### config.mk
export PLATFORM = ihp-sg13g2
export DESIGN_NAME = stall_ctrl
export DESIGN_NICKNAME = d
export VERILOG_FILES = /design/src/rtl/stall_ctrl.sv
export SDC_FILE = /design/constraint.sdc
export NUM_CORES = 1
export LEC_CHECK = 0
export ABC_AREA = 1
export BUFFER_PORTS_ARGS = -buffer_cell sg13g2_buf_2
export CAP_MARGIN = 20
export CORE_ASPECT_RATIO = 1.4
export CORE_MARGIN = 17
export CORE_UTILIZATION = 49
export CTS_CLUSTER_DIAMETER = 50
export DETAILED_ROUTE_END_ITERATION = 8
export PLACE_DENSITY = 0.84
export SETUP_SLACK_MARGIN = 0.02
export SLEW_MARGIN = 20
export SYNTH_ARGS = -nofsm -noshare
export SYNTH_HDL_FRONTEND = slang
export SYNTH_SLANG_ARGS = --single-unit
### constraint.sdc
create_clock -name Clock -period 2.4 [get_ports Clock]
set_input_delay 0.24 -clock Clock [delete_from_list [all_inputs] [get_ports Clock]]
set_output_delay 0.24 -clock Clock [all_outputs]
set_load 0.005 [all_outputs]
### src/rtl/stall_ctrl.sv
// Pipeline interlock: detects data hazards between the ID stage and its EX/MEM
// producers, tracks the multi-cycle mult/div unit, and counts stall cycles.
module stall_ctrl (
  input  logic        Clock,
  input  logic        Reset,
  // ID-stage consumer
  input  logic [4:0]  ID_Rs,
  input  logic [4:0]  ID_Rt,
  input  logic [1:0]  ID_TuseRs,
  input  logic [1:0]  ID_TuseRt,
  input  logic        ID_IsMD,
  // EX-stage producer
  input  logic [4:0]  EX_WriteReg,
  input  logic [1:0]  EX_Tnew,
  input  logic        EX_Start,
  input  logic        EX_IsDiv,
  // MEM-stage producer
  input  logic [4:0]  MEM_WriteReg,
  input  logic [1:0]  MEM_Tnew,
  // control and status
  output logic        IF_Enable,
  output logic        ID_Enable,
  output logic        EX_Flush,
  output logic        Busy,
  output logic [31:0] StallCount
);

  localparam logic [3:0]  MULT_CYCLES = 4'd5;
  localparam logic [3:0]  DIV_CYCLES  = 4'd10;
  localparam logic [31:0] CNT_MAX     = 32'hFFFF_FFFF;

  logic [3:0]  md_cnt_q, md_cnt_d;
  logic [31:0] stall_cnt_q, stall_cnt_d;
  logic        rs_hazard, rt_hazard, md_hazard, stall;

  // Register 0 never hazards; Tuse = 3 can never be exceeded since Tnew <= 2.
  always_comb begin
    rs_hazard = (ID_Rs != 5'd0) &&
                (((ID_Rs == EX_WriteReg)  && (EX_Tnew  > ID_TuseRs)) ||
                 ((ID_Rs == MEM_WriteReg) && (MEM_Tnew > ID_TuseRs)));
    rt_hazard = (ID_Rt != 5'd0) &&
                (((ID_Rt == EX_WriteReg)  && (EX_Tnew  > ID_TuseRt)) ||
                 ((ID_Rt == MEM_WriteReg) && (MEM_Tnew > ID_TuseRt)));
  end

  // Reset masks every combinational control output so the pipeline runs freely.
  assign Busy      = !Reset && ((md_cnt_q != 4'd0) || EX_Start);
  assign md_hazard = ID_IsMD && Busy;
  assign stall     = !Reset && (rs_hazard || rt_hazard || md_hazard);

  assign IF_Enable  = !stall;
  assign ID_Enable  = !stall;
  assign EX_Flush   = stall;
  assign StallCount = stall_cnt_q;

  // NOTE: every variable gets a default at the top of always_comb so no path
  // leaves it unassigned, which would otherwise infer a latch.
  always_comb begin
    md_cnt_d    = md_cnt_q;
    stall_cnt_d = stall_cnt_q;
    // A start while the unit is counting down is ignored, never reloaded.
    if (md_cnt_q != 4'd0) begin
      md_cnt_d = md_cnt_q - 4'd1;
    end else if (EX_Start) begin
      md_cnt_d = EX_IsDiv ? DIV_CYCLES : MULT_CYCLES;
    end
    if (stall && (stall_cnt_q != CNT_MAX)) begin
      stall_cnt_d = stall_cnt_q + 32'd1;
    end
  end

  // NOTE: state registers use non-blocking assignments so every flop samples
  // its next-state value from before the edge, independent of block order.
  always_ff @(posedge Clock) begin
    if (Reset) begin
      md_cnt_q    <= 4'd0;
      stall_cnt_q <= 32'd0;
    end else begin
      md_cnt_q    <= md_cnt_d;
      stall_cnt_q <= stall_cnt_d;
    end
  end

endmodule
==> results.md, run 1 <==
* Result of the run: finished, final reports clean
* Mapped Area at 4300 µm²
* Worst hold path startpoint: Reset
* First-pass iteration count of the detailed router at 4
* P_sw at 0.298 mW
* Cell taking the most area after synthesis: dfrbpq_1
* Worst Max-Slew Pin Slew at roughly 0.27 ns
* FF-to-FF End: StallCount[8]
* Yosys cell types at 28
* Die width at 113 µm
* Register area share after synthesis at 41.0%
* Final worst path period need at 2.23 ns
* Metal4 WL post-DR at 514 µm
* Share of cells above drive strength 1 at 24.7%
* Antenna cells at 0
* Slew Viols, Final at 0
* Slowest CP cell: dfrbpq_2
* Area occupied by multi-input gates at 2270 µm²
* Register area at between 1500 and 2000 µm²
* Commonest cells post-synth: nand2_1, dfrbpq_1, nand3_1
* Hold Violations, Final at 0
* Fillers at 415
* Hpwl dp at 7.54 mm
* Min-delay worst type: in -> reg
* RSZ-0062 raised after global routing: true
* Post-route cell area at between 5000 and 6000 µm²
* Largest net degree at the start of global routing at 9
* Die Y at between 100 and 150 µm
* Combinational power share at 18.3%
* Antenna viol nets, final at 0
* IO Pins at 69
* Clock Power Share at 20.9%
* Fin crit share at 92.9%
* CORE AREA at between 8000 and 9000 µm²
* CP required at 2.51 ns
* Main synth FF type: dfrbpq_1
* Largest cells by area after synthesis: dfrbpq_1, nand2_1, nand3_1
* Max-fanout violation count at 0
* Crit Path Category: reg -> reg
* Layout Nets at 485
* Worst r2r path cells at 17
* First-pass GRT wire length at 14.3 mm
* Critical Path, Cell by Cell: nand2_2, nor3_2, nand4_1, nor3_2, nand4_1, nor3_2, nand4_1, nor3_2, nand4_1, nor3_2, nand4_1, nand2_2, buf_2, inv_4, buf_8, nand2_1, nand2_1
* CTS clk-pin slew, worst paths at 0.04 ns
* CP Buf/Inv Count at 3
* Clock skew at 0.00632 ns
* Max clock buf depth at 2
* CTS Sinks at 36
* Worst R2R Start: StallCount[0]
* Starting Density at about 52%
* Worst-Skew Late Latency at approximately 0.23 ns
* WHS Path Cells at 3
* Flop2flop setup slack at 0.17 ns
* Die area at 16,400 µm²
* Final RePlAce weighted congestion at just under 0.6
* DRT iter0 DRCs at 192
* Placed instance area at 5200 µm²
* DRC at 0
* Routed len/inst at 21.0 µm
* Count of non-filler cells in the finished layout at 457
* CP Capture Type: flip-flop
* Post-synthesis cell count at 305
* # rows at 28
* H-tree depth at 3
* Vias at ~2,500
* Finish-stage setup viols at 0
* Final Core Density at 68.4%
* Gr ovfl total at 0
* Maximum clock rate at 448 MHz
* Switching share of power at 20.7%
* Worst setup SP type: flip-flop
* PortBufs at 68
* Sequential share of power at 60.8%
* All-Layer GR Usage at under 10%
* Metal2 WL at about 5.4 mm
* CTS Buf Count at 9
* Leakage power at ~190 nW
* Tap cell instance count at 0
* Worst VDD drop at approximately 2.3 mV
* CP Max Fanout at 6
* Maxcap violations at 0
* Post-synth top area share at 41.0%
* Syn_area_per_cell at 14.1 µm²
* Placed cell count at 419
* Vias in the first global route at around 2,300
* Synth Register Bits at 36
* Area delta synth->final at 32.5%
* Most frequent cell after synthesis: nand2_1
* Hold buffers post-CTS at 0
* Arrival @ worst endpoint at 2.34 ns
* CTS tree: done
* Vias per inst at 5.39
* Slew margin rel. at between 80% and 90%
* Initial antenna violation count at 0
* Cell family with most CP delay: simple AND/OR/NAND/NOR gates
* Final wirelength at roughly 9.6 mm
* Hold Path Sink: md_cnt_q[2]
* Root Buffer: buf_4
* Synth Warn # at 1
* DR WL Metal3 at 3.64 mm
* Worst path max stage delay at around 0.20 ns
* Pwr dens at 253 nW/µm²
* Internal at roughly 1.1 mW
-- through the flow --
stage               setup TNS, ns  power, mW  setup WS [ns]  hold slack [ns]
floorplan                   -4.06       1.03         -0.142            0.263
global placement                0       1.09          0.130            0.276
detailed placement         -0.645       1.10        -0.0706            0.286
CTS                             0       1.40         0.0249            0.218
global route               -0.535       1.50        -0.0378            0.211
finish                          0       1.44          0.170            0.224
-- per-layer routing --
layer / up-vias / global-route usage [%] / part of all wire (%)
Metal5: - / 0 / 0
Metal4: 0 / 0.251 / 5.3
Metal3: 87 / 10.6 / 38
Metal2: 1070 / 21.4 / 57
Metal1: 1307 / - / -
-- how the worst max path moves through the flow --
stage	cells past startpoint	end	from	slack, ns
after floorplan	17	StallCount[28]	StallCount[0]	-0.14
after global placement	16	StallCount[29]	StallCount[0]	0.13
after detailed placement	16	StallCount[29]	StallCount[0]	-0.07
after CTS	16	StallCount[29]	StallCount[1]	0.02
after global routing	17	StallCount[29]	StallCount[0]	-0.04
final	17	StallCount[8]	StallCount[0]	0.17
-- power groups by stage --
stage	registers, mW	clock network, mW	logic [mW]
after floorplan	0.882	0	0.153
after global placement	0.884	0	0.205
after detailed placement	0.886	0	0.209
after CTS	0.876	0.307	0.212
after global routing	0.877	0.333	0.292
final	0.875	0.301	0.264
-- cell families (layout without fill, tap and decap cells) --
family,count (synthesis),after routing,synth area share [%]
XOR/XNOR,34,34,11.5
other,1,36,0.169
AO/OA/AOI/OAI,25,25,5.69
AND/OR/NAND/NOR,170,170,34.6
buffers and inverters,39,156,7.08
flip-flops,36,36,41.0
-- cell type report --
cell class / instances / share of cell area (%)
clock buffer: 12 / 2.67
tie: 36 / 4.58
clock inverter: 4 / 0.382
timing repair buffer: 112 / 18.7
multi-input combinational: 229 / 39.9
sequential: 36 / 31.1
inverter: 28 / 2.77
-- layout by cell type, fill, tap and decap left out, types with 5 or more instances in the layout --
cell	n
a21oi_1	8
buf_1	35
buf_2	72
buf_4	10
buf_8	7
dfrbpq_1	32
inv_1	31
nand2_1	55
nand2_2	6
nand2b_1	9
nand3_1	35
nand4_1	16
nor2_1	16
nor2_2	5
nor2b_1	6
nor3_2	5
o21ai_1	9
tiehi	36
xnor2_1	18
xor2_1	16
-- state kept, by name, summed over array words and instances, names as in the netlist --
name        count
StallCount     32
md_cnt_q        4
-- worst min-delay path: cells and delay by family --
family                 cells  cell delay, ns
buffers and inverters      1            0.06
AND/OR/NAND/NOR            2            0.11
-- what timing repair did --
action,4_1_cts,5_1_grt
gates resized for setup,2,31
hold endpoints to repair,0,0
pin swaps,6,19
setup buffers,4,20
endpoints found under the setup margin,27,32
(Power assumes the default switching activity.)
==> inputs of run 2 (changes only) <==
Settings changed: ABC_AREA 1 to unset, CORE_UTILIZATION 49 to 50, CTS_CLUSTER_DIAMETER 50 to 150, PLACE_DENSITY 0.84 to 0.87.
==> run 2 against run 1 <==
- cell area shrank 3.8%
- worst hold slack got worse by 0.041 ns
- clock power shrank 6%
- synthesized area is 5.2% higher
- register-to-register slack improved by 0.48 ns
==> results.md, run 2 <==
* Result of the run: finished, final reports clean
* IO Pins at 69 (unchanged)
* Hold buffers post-CTS at 0 (unchanged)
* Share of cells above drive strength 1 at 20.3% (-4.4 points)
* P_sw at 0.259 mW (-13%)
* CP Max Fanout at 8 (+2)
* Sequential share of power at 64.6% (+3.8 points)
* Worst r2r path cells at 10 (-7)
* CP Capture Type: primary output
* Hold WS at 0.183 ns (-0.0407 ns)
* CORE AREA at 8730 µm² (+4.8%)
* Leakage power at 223 nW (+14%)
* Slew Viols, Final at 0 (unchanged)
* Largest cells by area after synthesis: dfrbpq_1, a21oi_1, o21ai_1
* PortBufs at 68 (unchanged)
* Crit Path Category: reg -> out
* Final RePlAce weighted congestion at 0.602 (+3.6%)
* Cts repair resizes at 0 (-2)
* Maxcap violations at 0 (unchanged)
* CTS Buf Count at 9 (unchanged)
* Critical Path, Cell by Cell: or2_1, or2_1, nor3_2, nand2b_1, nand3_1, buf_1, nand2_1, inv_1, buf_2
* Maximum clock rate at 522 MHz (+16%)
* Clock Power Share at 21.6% (+0.7 points)
* CTS Sinks at 36 (unchanged)
* Max-fanout violation count at 0 (unchanged)
* Finish-stage setup viols at 0 (unchanged)
* Vias at 2,472 (+0.32%)
* Most frequent cells in the layout: buf_2, dfrbpq_1, tiehi
* Max clock buf depth at 2 (unchanged)
* All-Layer GR Usage at 8.04% (+0.23 points)
* Final Total Pwr at 1.31 mW (-8.7%)
* Clock skew at 0.00520 ns (-0.00112 ns)
* Die width at 114 µm (+1.1%)
* FF-to-FF End: StallCount[26]
* Hpwl dp at 7.78 mm (+3.2%)
* Worst Max-Slew Pin Slew at 0.321 ns (+0.0547 ns)
* H-tree depth at 3 (unchanged)
* Post-synthesis cell count at 298 (-2.3%)
* Yosys cell types at 34 (+21%)
* Cell taking the most area after synthesis: dfrbpq_1
* Die area at 16,800 µm² (+2.3%)
* Worst-Skew Late Latency at 0.22 ns (about the same)
* Metal2 WL at 5.08 mm (-6.8%)
* Combinational power share at 13.7% (-4.6 points)
* CTS tree: done
* Pwr dens at 240 nW/µm² (-5.1%)
* Dpl ws at 0.597 ns (+0.668 ns)
* Layout Nets at 444 (-8.5%)
* Arrival @ worst endpoint at 1.68 ns (-0.66 ns)
* Mapped Area at 4530 µm² (+5.2%)
* CP required at 2.16 ns (-0.35 ns)
* Cell family with most CP delay: simple AND/OR/NAND/NOR gates
* Vias in the first global route at 2,382 (+3.5%)
* Syn_area_per_cell at 15.2 µm² (+7.7%)
* # rows at 29 (+3.6%)
* Worst R2R Start: md_cnt_q[0]
* Starting Density at 51.8% (+0.17 points)
* Slowest CP cell: nand3_1
* Switching share of power at 19.7% (-0.93 points)
* First-pass GRT wire length at 15.1 mm (+5.3%)
* RSZ-0062 raised after global routing: false
* Gr ovfl total at 0 (unchanged)
* Fin crit share at 79.9% (-13 points)
* Synth Warn # at 1 (unchanged)
* Setup TNS at 0 ns (unchanged)
* DR WL Metal3 at 3.73 mm (+2.3%)
* Final worst path period need at 1.92 ns (-0.313 ns)
* Hold Violations, Final at 0 (unchanged)
* Internal at 1.06 mW (-7.6%)
* Main synth FF type: dfrbpq_1
* Most frequent cell after synthesis: dfrbpq_1
* Slew margin rel. at 87.2% (-2.2 points)
* Postcts setup bufs at 0 (-4)
* Area delta synth->final at 21.1%
* Max reg flops at 32 (unchanged)
* Synth Register Bits at 36 (unchanged)
* Antenna viol nets, final at 0 (unchanged)
* DRT iter0 DRCs at 184 (-4.2%)
* Die Y at 147 µm (+1.2%)
* CTS clk-pin slew, worst paths at 0.04 ns (about the same)
* Metal4 WL post-DR at 667 µm (+30%)
* Vias per inst at 5.99 (+11%)
* Placed cell count at 400 (-4.5%)
* Flop2flop setup slack at 0.65 ns (+0.48 ns)
* Hold Path Sink: StallCount[18]
* Worst VDD drop at 2.20 mV (-6.2%)
* Worst setup SP type: flip-flop
* Worst path max stage delay at 0.28 ns (+0.08 ns)
* Largest net degree at the start of global routing at 9 (unchanged)
* Register area share after synthesis at 39.0% (-2.0 points)
* Setup WS post-layout at 0.483 ns (+0.313 ns)
* Final wirelength at 9.51 mm (-1.0%)
* Worst hold path startpoint: Reset
* Min-delay worst type: in -> reg
* Count of non-filler cells in the finished layout at 413 (-9.6%)
* Commonest cells post-synth: dfrbpq_1, a21oi_1, o21ai_1
* First-pass iteration count of the detailed router at 4 (unchanged)
* Root Buffer: buf_4
* Tap cell instance count at 0 (unchanged)
* Most common cell after layout, fill and taps aside: buf_2
* Crit path top cell by count: or2_1
* Routed len/inst at 23.0 µm (+9.5%)
* Antenna cells at 0 (unchanged)
* CP Buf/Inv Count at 3 (unchanged)
* DRC at 0 (unchanged)
* Post-synth top area share at 39.0% (-2.0 points)
* WHS Path Cells at 2 (-1)
* Initial antenna violation count at 0 (unchanged)
==> run 2: through the flow <==
stage / instance area (µm²) / utilization, %
after global placement: 5330 / 61.0
after floorplan: 4780 / -
final: 5480 / 62.8
after CTS: 5480 / 62.8
after global routing: 5480 / 62.8
after detailed placement: 5330 / 61.0
==> run 2: metal layers <==
| metal | track usage (%) | share of wire (%) | vias to the layer above |
|---|---|---|---|
| Metal1 | - | - | 1293 |
| Metal2 | 21.8 | 53 | 1070 |
| Metal3 | 11.2 | 39 | 106 |
| Metal4 | 0.137 | 7.0 | 3 |
| Metal5 | 0 | 0.36 | - |
==> run 2: worst max-delay path by stage <==
| stage | to | cells past startpoint | slack (ns) | start |
|---|---|---|---|---|
| 6_report | EX_Flush | 9 | 0.48 | md_cnt_q[0] |
| 5_1_grt | EX_Flush | 9 | 0.28 | md_cnt_q[0] |
| 4_1_cts | EX_Flush | 9 | 0.45 | md_cnt_q[0] |
| 3_5_place_dp | StallCount[27] | 11 | 0.60 | ID_TuseRt[0] |
| 3_3_place_gp | StallCount[28] | 11 | 0.66 | ID_TuseRt[0] |
| 2_1_floorplan | StallCount[24] | 9 | 1.02 | ID_Rt[0] |
==> run 2: cell type report <==
cell class	count	area, µm²
Timing Repair Buffer	84	735
Tie cell	36	261
Clock inverter	4	21.8
Sequential cell	36	1760
Fill cell	489	3250
Multi-Input combinational cell	231	2500
Clock buffer	9	131
Inverter	13	70.8
==> run 2: cells by family (layout without fill, tap and decap cells) <==
family                 Yosys count  after routing  share of synthesized area [%]
AND/OR/NAND/NOR                148            148                           34.0
AO/OA/AOI/OAI                   55             55                           11.5
flip-flops                      36             36                           39.0
buffers and inverters           30            110                           5.65
XOR/XNOR                        19             19                           6.09
multiplexers                     9              9                           3.61
other                            1             36                          0.160
==> run 2: power groups by stage <==
| stage | Sequential [mW] | Combinational, mW | Clock (mW) |
|---|---|---|---|
| 6_report | 0.850 | 0.180 | 0.284 |
| 5_1_grt | 0.851 | 0.202 | 0.321 |
| 4_1_cts | 0.850 | 0.180 | 0.296 |
| 3_5_place_dp | 0.860 | 0.179 | 0 |
| 3_3_place_gp | 0.859 | 0.172 | 0 |
| 2_1_floorplan | 0.857 | 0.133 | 0 |
==> inputs of run 3 (changes only) <==
Settings changed: ABC_AREA set to 1, PLACE_DENSITY 0.87 to 0.84.
Clock period 2.4 ns to 1.9 ns, I/O delays scaled along.
==> run 3 against run 2 <==
- the flow now finishes with violations (negative setup slack)
- sequential power is 29% higher
- power increased by 45%
- final cell count increased by 14%
- combinational power is 120% higher
- register-to-register slack lost 0.98 ns
- count of clock-buffer cells in the layout rose by 3
- setup slack worse by 0.81 ns
- critical endpoint is now StallCount[29]
- largest cell class unchanged
==> results.md, run 3 (synthesis results as in run 1) <==
* Result of the run: finished with violations
* Failing checks: negative setup slack
* Pwr dens at 315 nW/µm² (+31%)
* Worst Max-Slew Pin Slew at 0.173 ns (-0.147 ns)
* Most common cell after layout, fill and taps aside: buf_2
* DRC at 0 (unchanged)
* Initial antenna violation count at 0 (unchanged)
* First-pass iteration count of the detailed router at 5 (+1)
* CORE AREA at 8230 µm² (-5.8%)
* Antenna cells at 0 (unchanged)
* DRT iter0 DRCs at 249 (+35%)
* Largest net degree at the start of global routing at 9 (unchanged)
* CP Buf/Inv Count at 5 (+2)
* Most frequent cells in the layout: buf_2, buf_1, nand2_1
* Slew margin rel. at 93.1% (+5.9 points)
* Metal2 WL at 5.74 mm (+13%)
* Hold buffers post-CTS at 0 (unchanged)
* Crit path depth at 18 (+9)
* Final worst path period need at 2.23 ns
* Die Y at 144 µm (-1.9%)
* CTS Sinks at 36 (unchanged)
* Worst VDD drop at 3.23 mV (+47%)
* Root Buffer: buf_4
* CTS clk-pin slew, worst paths at 0.05 ns (about the same)
* Max reg flops at 32 (unchanged)
* CP required at 2.01 ns (-0.15 ns)
* Die width at 112 µm (-1.8%)
* Final Total Pwr at 1.91 mW (+45%)
* Setup WS post-layout at -0.328 ns (-0.810 ns)
* CP Max Fanout at 2 (-6)
* Count of non-filler cells in the finished layout at 471 (+14%)
* Layout Nets at 499 (+12%)
* Hpwl dp at 7.60 mm (-2.3%)
* DR WL Metal3 at 4.15 mm (+11%)
* Area occupied by multi-input gates at 2340 µm² (-6.4%)
* H-tree depth at 3 (unchanged)
* WHS Path Cells at 2 (unchanged)
* Crit path top cell by count: nor3_2
* Clock skew at 0.0113 ns (+0.00614 ns)
* Routed len/inst at 22.9 µm (-0.71%)
* Cell family with most CP delay: simple AND/OR/NAND/NOR gates
* Worst path max stage delay at 0.20 ns (-0.08 ns)
* Arrival @ worst endpoint at 2.34 ns (+0.66 ns)
* PortBufs at 68 (unchanged)
* Worst-Skew Late Latency at 0.23 ns (about the same)
* Vias in the first global route at 2,524 (+6.0%)
* Hold Violations, Final at 0 (unchanged)
* Leakage power at 176 nW (-21%)
* Worst setup SP type: flip-flop
* Gr ovfl total at 0 (unchanged)
* All-Layer GR Usage at 9.47% (+1.4 points)
* Finish-stage setup viols at 32 (+32)
* Fillers at 376 (-23%)
* Max-fanout violation count at 0 (unchanged)
* Tap cell instance count at 0 (unchanged)
* Register area at 1770 µm² (+0.41%)
* CP Capture Type: flip-flop
* Min-delay worst type: in -> reg
* Starting Density at 52.3% (+0.46 points)
* Fin crit share at 117%
* Area delta synth->final at 40.8%
* Critical Path, Cell by Cell: inv_2, nor3_2, nand4_1, nor3_2, nand4_1, nor3_2, nand4_1, buf_2, nor3_2, nand4_1, buf_2, nor3_2, buf_1, nand3_1, buf_1, nor2_1, nor2_1, nor2_1
* Maximum clock rate at between 400 and 500 MHz
* CTS Buf Count at 9 (unchanged)
* Placed cell count at 437 (+9.3%)
* Share of cells above drive strength 1 at 28.9% (+8.5 points)
* Final RePlAce weighted congestion at 0.584 (-2.9%)
* First-pass GRT wire length at 16.6 mm (+10%)
* Slew Viols, Final at 0 (unchanged)
* Vias per inst at 5.67 (-5.3%)
* Die area at 16,200 µm² (-3.6%)
* CTS tree: done
* Metal4 WL post-DR at 869 µm (+30%)
* # rows at 28 (-3.4%)
* Antenna viol nets, final at 0 (unchanged)
* Slowest CP cell: dfrbpq_2
* IO Pins at 69 (unchanged)
* Vias at 2,670 (+8.0%)
* Worst r2r path cells at 18 (+8)
* Crit Path Category: reg -> reg
* Max clock buf depth at 2 (unchanged)
* Final wirelength at 10.8 mm (+13%)
* Maxcap violations at 0 (unchanged)
* RSZ-0062 raised after global routing: true
==> run 3: cell count changes in the layout (fill, tap and decap cells not counted), moves of 14 or more <==
cell	change
nand3_1	+25
nand2_1	+24
buf_1	+30
nand2_2	+21
or3_1	-14
o21ai_1	-15
a21oi_1	-19
==> run 3: final cells by class <==
type / count / area share [%]
Sequential cell: 36 / 29.2
Clock inverter: 4 / 0.359
Clock buffer: 12 / 2.51
Timing Repair Buffer: 126 / 22.2
Tie cell: 36 / 4.31
Inverter: 28 / 2.78
Multi-Input combinational cell: 229 / 38.6
==> run 3: per-stage QoR <==
| step | TNS [ns] | hold slack, ns | instance area (µm²) | util, % | setup slack, ns |
|---|---|---|---|---|---|
| finish | -8.87 | 0.0954 | 6060 | 73.6 | -0.328 |
| global placement | -2.20 | 0.278 | 5370 | 65.2 | -0.0930 |
| floorplan | -20.02 | 0.263 | 4570 | - | -0.642 |
| CTS | -5.40 | 0.0924 | 5960 | 72.4 | -0.188 |
| global route | -15.46 | 0.0763 | 6060 | 73.6 | -0.553 |
| detailed placement | -5.88 | 0.293 | 5370 | 65.2 | -0.216 |
==> run 3: power breakdown <==
group          switching, mW  internal [mW]
clock network          0.204          0.198
logic                  0.197          0.204
registers             0.0204           1.08
total                  0.421           1.49
==> run 3: path summary, 6_finish.rpt <==
check | start | endpoint | slack (ns)
worst min-delay path | Reset | md_cnt_q[3] | 0.1
worst max register to register | StallCount[3] | StallCount[29] | -0.33
worst min register to register | md_cnt_q[0] | md_cnt_q[0] | 0.31
worst max-delay path | StallCount[3] | StallCount[29] | -0.33
==> run 3: timing repair <==
| item | in CTS | in global routing |
|---|---|---|
| setup buffers | 15 | 8 |
| pin swaps | 14 | 13 |
| resized for setup | 43 | 15 |
| endpoints found under the hold margin | 0 | 0 |
| setup endpoints to repair | 32 | 33 |
==> run 3: layer usage <==
metal	track usage [%]	share of wire [%]	up-vias
Metal1	-	-	1331
Metal4	1.03	8.1	2
Metal3	12.4	39	154
Metal5	0	0.11	-
Metal2	26.5	53	1183
